### src/rtl/hex_marquee_decoder_if.sv
// hex_marquee_decoder_if
// Bundles the eight seven-segment digit inputs and the decoded-frame outputs
// of hex_marquee_decoder.
//   HEX7..HEX0   [0:6] active-low segment codes, index 0 = segment a,
//                HEX7 is the leftmost digit
//   CHARS        24-bit decoded frame, CHARS[23:21] = HEX7 .. CHARS[2:0] = HEX0
//   FRAME_VALID  one-cycle pulse per accepted frame
//   STEP         one-cycle pulse when the accepted frame is a one-digit left scroll
//   STEP_COUNT   saturating count of STEP events
//   PERIOD       cycles between the last two STEP events
//   PERIOD_VALID high once two STEP events have been seen
//   ERR          sticky scroll-mismatch flag
//   BADSEG       sticky undecodable-pattern flag
// master: the side driving the segment codes; slave: the decoder.
interface hex_marquee_decoder_if;
    logic [0:6]  HEX7;
    logic [0:6]  HEX6;
    logic [0:6]  HEX5;
    logic [0:6]  HEX4;
    logic [0:6]  HEX3;
    logic [0:6]  HEX2;
    logic [0:6]  HEX1;
    logic [0:6]  HEX0;
    logic [23:0] CHARS;
    logic        FRAME_VALID;
    logic        STEP;
    logic [7:0]  STEP_COUNT;
    logic [31:0] PERIOD;
    logic        PERIOD_VALID;
    logic        ERR;
    logic        BADSEG;

    modport master (
        output HEX7, HEX6, HEX5, HEX4, HEX3, HEX2, HEX1, HEX0,
        input  CHARS, FRAME_VALID, STEP, STEP_COUNT, PERIOD, PERIOD_VALID, ERR, BADSEG
    );

    modport slave (
        input  HEX7, HEX6, HEX5, HEX4, HEX3, HEX2, HEX1, HEX0,
        output CHARS, FRAME_VALID, STEP, STEP_COUNT, PERIOD, PERIOD_VALID, ERR, BADSEG
    );
endinterface

### src/rtl/hex_marquee_decoder.sv
// hex_marquee_decoder
// Watches an eight-digit seven-segment display showing a scrolling "HELLO"
// marquee. A frame is accepted once it has been stable for STABLE_CYCLES
// clocks; each accepted frame is decoded to 3-bit character codes and
// classified against the previously accepted frame as HOLD, STEP (one-digit
// left scroll) or MISMATCH. The interval between STEP events is measured.
// Ports:
//   CLOCK_50  sole clock, rising edge
//   RESET     synchronous, active-high
//   bus       hex_marquee_decoder_if.slave (segment inputs, decoded outputs)
module hex_marquee_decoder #(
    parameter int unsigned STABLE_CYCLES = 4
) (
    input  logic                  CLOCK_50,
    input  logic                  RESET,
    hex_marquee_decoder_if.slave  bus
);

    localparam logic [7:0] RUN_MAX = 8'(STABLE_CYCLES);
    localparam logic [7:0] RUN_ACC = 8'(STABLE_CYCLES - 1);

    typedef enum logic {
        EMPTY = 1'b0,
        TRACK = 1'b1
    } state_t;

    function automatic logic [2:0] decode_digit(input logic [6:0] seg);
        case (seg)
            7'b1111111: decode_digit = 3'd0;
            7'b1001000: decode_digit = 3'd1;
            7'b0110000: decode_digit = 3'd2;
            7'b1110001: decode_digit = 3'd3;
            7'b0000001: decode_digit = 3'd4;
            default:    decode_digit = 3'd7;
        endcase
    endfunction

    function automatic logic [23:0] decode_frame(input logic [55:0] segs);
        logic [23:0] codes;
        codes = '0;
        for (int k = 0; k < 8; k++) begin
            codes[3*k +: 3] = decode_digit(segs[7*k +: 7]);
        end
        return codes;
    endfunction

    function automatic logic any_invalid(input logic [23:0] codes);
        logic bad;
        bad = 1'b0;
        for (int k = 0; k < 8; k++) begin
            if (codes[3*k +: 3] == 3'd7) bad = 1'b1;
        end
        return bad;
    endfunction

    // Digit k moves to position k+1 and the leftmost digit wraps to position 0.
    function automatic logic [23:0] scroll_left(input logic [23:0] codes);
        return {codes[20:0], codes[23:21]};
    endfunction

    logic [55:0] hex_now;
    logic [55:0] smp_p0;
    logic [7:0]  run_p0;
    logic        same;
    logic        accept;
    logic [23:0] decoded;
    logic        decoded_bad;

    state_t      state;
    logic [31:0] cyc;
    logic        seen_step;
    logic [23:0] chars_p1;
    logic        frame_valid_p1;
    logic        step_p1;
    logic [7:0]  step_count_p1;
    logic [31:0] period_p1;
    logic        period_valid_p1;
    logic        err_p1;
    logic        badseg_p1;

    // Concatenation keeps segment a in the MSB of each 7-bit slice.
    assign hex_now = {bus.HEX7, bus.HEX6, bus.HEX5, bus.HEX4,
                      bus.HEX3, bus.HEX2, bus.HEX1, bus.HEX0};

    // Acceptance is the edge on which the run counter climbs to STABLE_CYCLES,
    // so it fires once per stable interval and the counter then parks.
    assign same        = (hex_now == smp_p0);
    assign accept      = same && (run_p0 == RUN_ACC);
    assign decoded     = decode_frame(smp_p0);
    assign decoded_bad = any_invalid(decoded);

    always_ff @(posedge CLOCK_50) begin
        if (RESET) begin
            smp_p0          <= '0;
            run_p0          <= '0;
            state           <= EMPTY;
            cyc             <= '0;
            seen_step       <= 1'b0;
            chars_p1        <= '0;
            frame_valid_p1  <= 1'b0;
            step_p1         <= 1'b0;
            step_count_p1   <= '0;
            period_p1       <= '0;
            period_valid_p1 <= 1'b0;
            err_p1          <= 1'b0;
            badseg_p1       <= 1'b0;
        end else begin
            // Stage 0: sample and stability qualification
            smp_p0 <= hex_now;
            if (!same) begin
                run_p0 <= '0;
            end else if (run_p0 != RUN_MAX) begin
                run_p0 <= run_p0 + 8'd1;
            end

            // Stage 1: acceptance, classification and step timing
            frame_valid_p1 <= 1'b0;
            step_p1        <= 1'b0;
            if (cyc != 32'hFFFF_FFFF) cyc <= cyc + 32'd1;

            if (accept) begin
                frame_valid_p1 <= 1'b1;
                chars_p1       <= decoded;
                if (decoded_bad) badseg_p1 <= 1'b1;
                case (state)
                    EMPTY: state <= TRACK;
                    TRACK: begin
                        if (decoded == chars_p1) begin
                            state <= TRACK;
                        end else if (decoded == scroll_left(chars_p1)) begin
                            step_p1   <= 1'b1;
                            if (step_count_p1 != 8'hFF) step_count_p1 <= step_count_p1 + 8'd1;
                            period_p1 <= cyc;
                            cyc       <= 32'd1;
                            if (seen_step) period_valid_p1 <= 1'b1;
                            seen_step <= 1'b1;
                        end else begin
                            err_p1 <= 1'b1;
                        end
                    end
                    default: state <= EMPTY;
                endcase
            end
        end
    end

    assign bus.CHARS        = chars_p1;
    assign bus.FRAME_VALID  = frame_valid_p1;
    assign bus.STEP         = step_p1;
    assign bus.STEP_COUNT   = step_count_p1;
    assign bus.PERIOD       = period_p1;
    assign bus.PERIOD_VALID = period_valid_p1;
    assign bus.ERR          = err_p1;
    assign bus.BADSEG       = badseg_p1;

endmodule
### src/flat_wrapper.sv
// flat-port wrapper written by rule: the top's interface ports become plain ports
module hex_marquee_decoder_flat 
#(
    parameter int unsigned STABLE_CYCLES = 4
)
  (CLOCK_50, RESET, bus_HEX7, bus_HEX6, bus_HEX5, bus_HEX4, bus_HEX3, bus_HEX2, bus_HEX1, bus_HEX0, bus_CHARS, bus_FRAME_VALID, bus_STEP, bus_STEP_COUNT, bus_PERIOD, bus_PERIOD_VALID, bus_ERR, bus_BADSEG);
  hex_marquee_decoder_if bus_i ();
  input  logic CLOCK_50;
  input  logic RESET;
  input wire logic [$bits(bus_i.HEX7)-1:0] bus_HEX7;
  input wire logic [$bits(bus_i.HEX6)-1:0] bus_HEX6;
  input wire logic [$bits(bus_i.HEX5)-1:0] bus_HEX5;
  input wire logic [$bits(bus_i.HEX4)-1:0] bus_HEX4;
  input wire logic [$bits(bus_i.HEX3)-1:0] bus_HEX3;
  input wire logic [$bits(bus_i.HEX2)-1:0] bus_HEX2;
  input wire logic [$bits(bus_i.HEX1)-1:0] bus_HEX1;
  input wire logic [$bits(bus_i.HEX0)-1:0] bus_HEX0;
  output wire logic [$bits(bus_i.CHARS)-1:0] bus_CHARS;
  output wire logic [$bits(bus_i.FRAME_VALID)-1:0] bus_FRAME_VALID;
  output wire logic [$bits(bus_i.STEP)-1:0] bus_STEP;
  output wire logic [$bits(bus_i.STEP_COUNT)-1:0] bus_STEP_COUNT;
  output wire logic [$bits(bus_i.PERIOD)-1:0] bus_PERIOD;
  output wire logic [$bits(bus_i.PERIOD_VALID)-1:0] bus_PERIOD_VALID;
  output wire logic [$bits(bus_i.ERR)-1:0] bus_ERR;
  output wire logic [$bits(bus_i.BADSEG)-1:0] bus_BADSEG;
  assign bus_i.HEX7 = bus_HEX7;
  assign bus_i.HEX6 = bus_HEX6;
  assign bus_i.HEX5 = bus_HEX5;
  assign bus_i.HEX4 = bus_HEX4;
  assign bus_i.HEX3 = bus_HEX3;
  assign bus_i.HEX2 = bus_HEX2;
  assign bus_i.HEX1 = bus_HEX1;
  assign bus_i.HEX0 = bus_HEX0;
  assign bus_CHARS = bus_i.CHARS;
  assign bus_FRAME_VALID = bus_i.FRAME_VALID;
  assign bus_STEP = bus_i.STEP;
  assign bus_STEP_COUNT = bus_i.STEP_COUNT;
  assign bus_PERIOD = bus_i.PERIOD;
  assign bus_PERIOD_VALID = bus_i.PERIOD_VALID;
  assign bus_ERR = bus_i.ERR;
  assign bus_BADSEG = bus_i.BADSEG;
  hex_marquee_decoder #(.STABLE_CYCLES(STABLE_CYCLES)) u_core (.CLOCK_50(CLOCK_50), .RESET(RESET), .bus(bus_i));
endmodule
### config.mk
export PLATFORM = ihp-sg13g2
export DESIGN_NAME = hex_marquee_decoder_flat
export DESIGN_NICKNAME = d
export VERILOG_FILES = /design/src/rtl/hex_marquee_decoder_if.sv /design/src/rtl/hex_marquee_decoder.sv /design/src/flat_wrapper.sv
export SDC_FILE = /design/constraint.sdc
export NUM_CORES = 1
export LEC_CHECK = 0
export ABC_AREA = 1
export BUFFER_PORTS_ARGS = -buffer_cell sg13g2_buf_2
export CAP_MARGIN = 0
export CORE_MARGIN = 22
export CORE_UTILIZATION = 55
export CTS_BUF_LIST = sg13g2_buf_4
export CTS_CLUSTER_DIAMETER = 80
export DETAILED_ROUTE_END_ITERATION = 8
export PLACE_DENSITY = 0.76
export SLEW_MARGIN = 20
export SYNTH_ARGS = -nofsm -noshare
export SYNTH_HDL_FRONTEND = slang
export SYNTH_SLANG_ARGS = --single-unit
export TNS_END_PERCENT = 100
### constraint.sdc
create_clock -name CLOCK_50 -period 3.2 [get_ports CLOCK_50]
set_clock_uncertainty 0.1 [all_clocks]
set_input_delay 0.16 -clock CLOCK_50 [delete_from_list [all_inputs] [get_ports CLOCK_50]]
set_output_delay 0.16 -clock CLOCK_50 [all_outputs]
set_load 0.02 [all_outputs]
==> flow_summary.toml, run 1 <==
[synth]
yosysWarnings = 1
synth_area_leaders = "dfrbpq_1 49%, nand2_1 7.0%, nor2_1 5.9%, xnor2_1 4.8%, inv_1 4.5%"
yosys-top-cells-count = "167 x dfrbpq_1, 161 x nand2_1, 140 x inv_1, 136 x nor2_1"
avgSynthCellArea_sq_um = 14.6
synth-main-ff-cell = "dfrbpq_1"
syn_inst = 1152
synth_top_cell_area_share_pct = 48.7
ys_ff_latch = 167
seq_area_frac_synth_pct = 48.7
synth_most_common_cell = "dfrbpq_1"
synth_cell_types = 29
synth.cell_area_sq_um = 16800
synth_area_leader_cell = "dfrbpq_1"

[timing]
fin_tns_setup_ps = 0
drv_fanout = 1
worst_pin_slew_ps = 339
rsz0062_at_grt = "no"
final_hold_viol_count = 0
fmax_mhz = 354
period_share_pct = 88.2
drv_slew = 0
relSlewSlack_pct = 86.5
fin_crit_ps = 2820
setup_violations = 0

[worst_hold_path]
hold_path_class = "input port to register"

[worst_setup_path]
critical-path-max-stage-delay_ps = 290
cp.arrival_ps = 2980
crit_slowest_cell = "nand4_1"
path_class = "register to register"
critPathCaptureType = "register"
worstPathCellList = "nand3_1, nor3_2, nand4_1, nor3_2, nand4_1, nor3_2, nand4_1, nor3_2, nand4_1, buf_1, buf_1, a21oi_1"
start_kind = "register"
required_ps = 3350
r2r_slack_ps = 380
cp_max_fo = 8

[cells_and_area]
seqCellArea_sq_um = 8180
synthToLayoutAreaGrowth_pct = 23.9
antennaDiodeCount = 0
multi_input_area_sq_um = 7500
final_util_pct = 68.6
fill_cells = 1526
nets = 1618
stdcell_area_sq_um = 20800
drive_gt1_share_pct = 12.6

[placement]
placed_cell_area_sq_um = 19200
place_hpwl_mm = 28.9
io_buffers = 126
gp_congestion = 0.594

[die]
core_area_sq_um = 30400
nWellTaps = 0
rows = 46
die_y_um = 219
fp.dieArea_sq_um = 47900
ios = 127
initial_utilization_pct = 55.3
die_x_um = 219

[detailed_routing]
num_vias = 8541
drt-metal2-wl_mm = 18.8
drcViolationCount = 0
drtPass1Iterations = 5
wl_metal4_mm = 1.41
final_antenna_net_count = 0
drt_iter0_markers = 516
wirelength_mm = 36.2
routedWlPerCell_um = 23.1
wl_metal3_mm = 16.0
viasPerCell = 5.46

[global_route]
grt_pass1_wl_mm = 56.7
antenna_found_initial = 0
grt_usage_pct = 10.2
grt_pass1_vias = 8547
grt_max_degree = 17
overflow = 0

[clock_network]
cts_resized = 0
clock_sink_count = 167
cts_root_buffer = "buf_4"
cts_made_buffers = 49
cts_tree = "done"
clk_pin_slew_ps = 50
ctsLongestPathBuffers = 3
h-tree-depth = 5
clk_latency_ps = 400

[power_and_ir_drop]
p_leak_nw = 700
power.density_nw_per_um2 = 204
ir_drop_mv = 6.17

[run_status]
violations = "fanout limit"
status = "finished, violations left"

[run]
drv_cap = 0
cell type report:
| type | instances | area share [%] |
|---|---|---|
| flip-flops and latches | 167 | 39.3 |
| multi-input cells | 805 | 36.0 |
| repair buffers | 224 | 11.4 |
| tie cells | 167 | 5.82 |
| inverters | 146 | 3.92 |
| clock buffers | 49 | 3.41 |
| clock inverters | 7 | 0.183 |
registers in the layout, summed over array words and instances, names as in the netlist:
register	count
u_core.state	1
u_core.bus.FRAME_VALID	1
u_core.bus.ERR	1
u_core.bus.PERIOD	32
u_core.run_p0	8
u_core.bus.STEP	1
u_core.bus.CHARS	24
u_core.cyc	32
u_core.bus.PERIOD_VALID	1
u_core.bus.BADSEG	1
u_core.seen_step	1
u_core.smp_p0	56
u_core.bus.STEP_COUNT	8
what timing repair did:
action                                  4_1_cts  5_1_grt
endpoints found under the setup margin        0        0
endpoints found under the hold margin        56        0
setup buffers                                 0        0
hold buffers                                 56        0
critical path, delay by kind of cell, from the launching register on:
kind | cells | cell delay [ps]
buffers and inverters | 2 | 360
AOI/OAI and AO/OA | 1 | 100
and+or+nand+nor | 9 | 1910
DFF | 1 | 220
routing by layer:
metal | part of all wire, % | global-route usage [%] | vias up
Metal1 | - | - | 4533
Metal2 | 52 | 25.9 | 3771
Metal3 | 44 | 15.9 | 235
Metal4 | 3.9 | 0.102 | 2
Metal5 | 0.0055 | 0 | -
metrics by stage:
stage	hold WS, ps	worst slack [ps]	instances	power (W)
floorplan	144	1150	1318	0.00305
global placement	160	582	1453	0.00313
detailed placement	165	399	1453	0.00313
CTS	2.40	380	1565	0.00424
global route	11.6	44.7	1565	0.00437
finish	31.4	376	1565	0.00424
placed cells by master, fill, tap and decap left out:
master	Yosys	routed
nand2b_1	21	21
inv_2	5	5
a21oi_1	78	78
xor2_1	33	33
nand2_1	161	161
xnor2_1	56	56
nand4_1	32	32
dfrbpq_1	167	167
inv_8	1	1
buf_1	18	40
and2_1	10	10
nor3_1	33	33
o21ai_1	78	78
and3_1	2	2
nor2b_1	55	55
inv_1	140	147
nand2_2	4	4
dlygate4sd3_1	0	56
a22oi_1	21	21
nand3_1	41	41
nor2_1	136	136
nand3b_1	11	11
nor3_2	6	6
a21o_1	3	3
tiehi	1	167
buf_4	2	50
nor4_1	20	20
buf_2	11	127
nor2_2	4	4
kinds of logic (layout without fill, tap and decap cells):
| family | count (synthesis) | after routing | share of synthesized area, % |
|---|---|---|---|
| compound gates | 180 | 180 | 10.0 |
| simple gates | 536 | 536 | 26.9 |
| buf+inv | 179 | 426 | 6.68 |
| other cells | 1 | 167 | 0.0432 |
| flops | 167 | 167 | 48.7 |
| xor+xnor | 89 | 89 | 7.69 |
final timing paths:
check / startpoint / end / cells past startpoint
hold reg to reg: u_core.run_p0[0] / u_core.run_p0[0] / 1
hold / removal: RESET / u_core.smp_p0[37] / 3
setup reg to reg: u_core.cyc[1] / u_core.cyc[8] / 12
setup / recovery: u_core.cyc[1] / u_core.cyc[8] / 12
where the power goes:
| part | total (W) | switching [W] | internal (W) |
|---|---|---|---|
| combinational | 0.000269 | 0.000148 | 0.000121 |
| sequential | 0.00288 | 0.0000283 | 0.00285 |
| clock | 0.00109 | 0.000524 | 0.000566 |
| total | 0.00424 | 0.000700 | 0.00354 |
(Power assumes the default switching activity.)
==> run 2: changes to the inputs <==
--- a/config.mk
+++ b/config.mk
@@ -10,7 +10,6 @@
 export CAP_MARGIN = 0
 export CORE_MARGIN = 22
 export CORE_UTILIZATION = 55
-export CTS_BUF_LIST = sg13g2_buf_4
 export CTS_CLUSTER_DIAMETER = 80
 export DETAILED_ROUTE_END_ITERATION = 8
 export PLACE_DENSITY = 0.76
==> run 2 against run 1 <==
  * The run still ends with fanout limit unresolved
  * Final area grew 3.8%
  * Routed wire length grew 1.7%
  * Flip-flop and latch count is the same
  * Maximum frequency grew 1.1%
  * Sequential share of layout area shrank 1.5 points
  * Power grew 26%
  * Die area is the same
  * Clock power grew 99%
  * Via count grew 0.25%
  * Largest power group unchanged
==> flow_summary.toml, run 2 (synthesis results as in run 1) <==
[worst_setup_path]
r2r_start = "u_core.smp_p0[14]"
start_kind = "register"
cp.arrival_ps = 2930
rr_worst_depth = 15
critPathCaptureType = "register"
r2r_slack_ps = 410
r2r_end = "u_core.cyc[18]"
cp_max_fo = 8
path_class = "register to register"
required_ps = 3340

[cells_and_area]
fill_cells = 1447
drive_gt1_share_pct = 12.6
largest_reg_flops = 56
multi_input_area_sq_um = 7500
regMostFlops = "u_core.smp_p0"
antennaDiodeCount = 0
layout_common_cells = "167 x dfrbpq_1, 167 x tiehi, 161 x nand2_1"
nets = 1619
seqCellArea_sq_um = 8180
stdcell_area_sq_um = 21600
synthToLayoutAreaGrowth_pct = 28.7
layoutNonFillerInstCount = 1566

[worst_hold_path]
hp-start = "RESET"
whs_path_depth = 3
hold_path_class = "input port to register"
whs_endpoint = "u_core.smp_p0[35]"

[timing]
drv_slew = 0
layout_setup_ws_ps = 408
worst_pin_slew_ps = 358
fin_crit_ps = 2790
final_hold_viol_count = 0
period_share_pct = 87.3
drv_fanout = 1
setup_violations = 0
fin_tns_setup_ps = 0
rsz0062_at_grt = "no"
relSlewSlack_pct = 85.7
fmax_mhz = 358

[global_route]
grt_usage_pct = 10.3
grt_pass1_vias = 8592
overflow = 0
grt_max_degree = 17
grt_pass1_wl_mm = 57.3
antenna_found_initial = 0

[die]
rows = 46
die_y_um = 219
initial_utilization_pct = 55.3
fp.dieArea_sq_um = 47900
die_x_um = 219
core_area_sq_um = 30400
ios = 127
nWellTaps = 0

[detailed_routing]
drcViolationCount = 0
final_antenna_net_count = 0
drtPass1Iterations = 4
num_vias = 8562
wirelength_mm = 36.8
viasPerCell = 5.47
drt_iter0_markers = 518
routedWlPerCell_um = 23.5

[clock_network]
ctsLongestPathBuffers = 3
clk_pin_slew_ps = 30
cts_root_buffer = "buf_8"
h-tree-depth = 5
clock_sink_count = 167
cts_tree = "done"
cts_made_buffers = 49
clk_latency_ps = 370
cts_resized = 0

[power_and_ir_drop]
p_leak_nw = 681
report.power.total_w = 0.00534
power.density_nw_per_um2 = 247
ir_drop_mv = 3.69

[placement]
gp_congestion = 0.594
placed_cell_area_sq_um = 19200
io_buffers = 126
place_ws_ps = 399
dpl.cell_count = 1453
place_hpwl_mm = 28.9

[run_status]
status = "finished, violations left"
violations = "fanout limit"

[run]
drv_cap = 0
run 2: report_power, final:
part	total, W	switching [W]	internal [W]
logic	0.000270	0.000149	0.000121
clock network	0.00217	0.000686	0.00149
registers	0.00289	0.0000290	0.00286
total	0.00534	0.000863	0.00447
run 2: per-stage QoR:
stage,hold WS [ps],utilization (%)
global placement,160,63.1
detailed placement,165,63.1
global route,52.3,71.2
CTS,32.2,71.2
floorplan,144,-
finish,42.2,71.2
run 2: how the worst max path moves through the flow:
stage	slack, ps	startpoint	endpoint
5_1_grt	130	u_core.cyc[1]	u_core.cyc[8]
2_1_floorplan	1150	u_core.cyc[1]	u_core.cyc[2]
3_5_place_dp	400	u_core.cyc[1]	u_core.cyc[8]
4_1_cts	350	u_core.cyc[1]	u_core.cyc[8]
6_report	410	u_core.smp_p0[14]	u_core.cyc[18]
3_3_place_gp	580	u_core.cyc[1]	u_core.cyc[0]
run 2: critical path, stage by stage (launching register included):
cell and delay, ps:
dfrbpq_1 220, nor2_1 130, nand3_1 120, nor4_1 220, nor2_1 160, nand3b_1 100, nand2_1 280, xnor2_1 160
nor3_1 100, nand3_1 150, nor2_2 140, nand3_1 160, nand2_2 160, buf_1 190, buf_1 180, a21oi_1 70
run 2: layer usage:
metal / wire length [um] / share of wire, % / vias to the layer above / track usage (%)
Metal1: - / - / 4539 / -
Metal5: 41 / 0.11 / - / 0
Metal3: 16000 / 44 / 235 / 16.1
Metal2: 19300 / 52 / 3782 / 26.3
Metal4: 1430 / 3.9 / 6 / 0.0743
run 2: layout make-up:
type | count | area share, %
timing repair buffer | 225 | 11.0
sequential | 167 | 37.8
inverter | 146 | 3.78
multi-input combinational | 805 | 34.7
clock buffer | 49 | 6.95
clock inverter | 7 | 0.176
tie | 167 | 5.60
run 2: what timing repair did:
action | CTS | global route
setup buffers | 0 | 1
hold buffers | 56 | 0
setup endpoints to repair | 0 | 1
endpoints found under the hold margin | 56 | 0
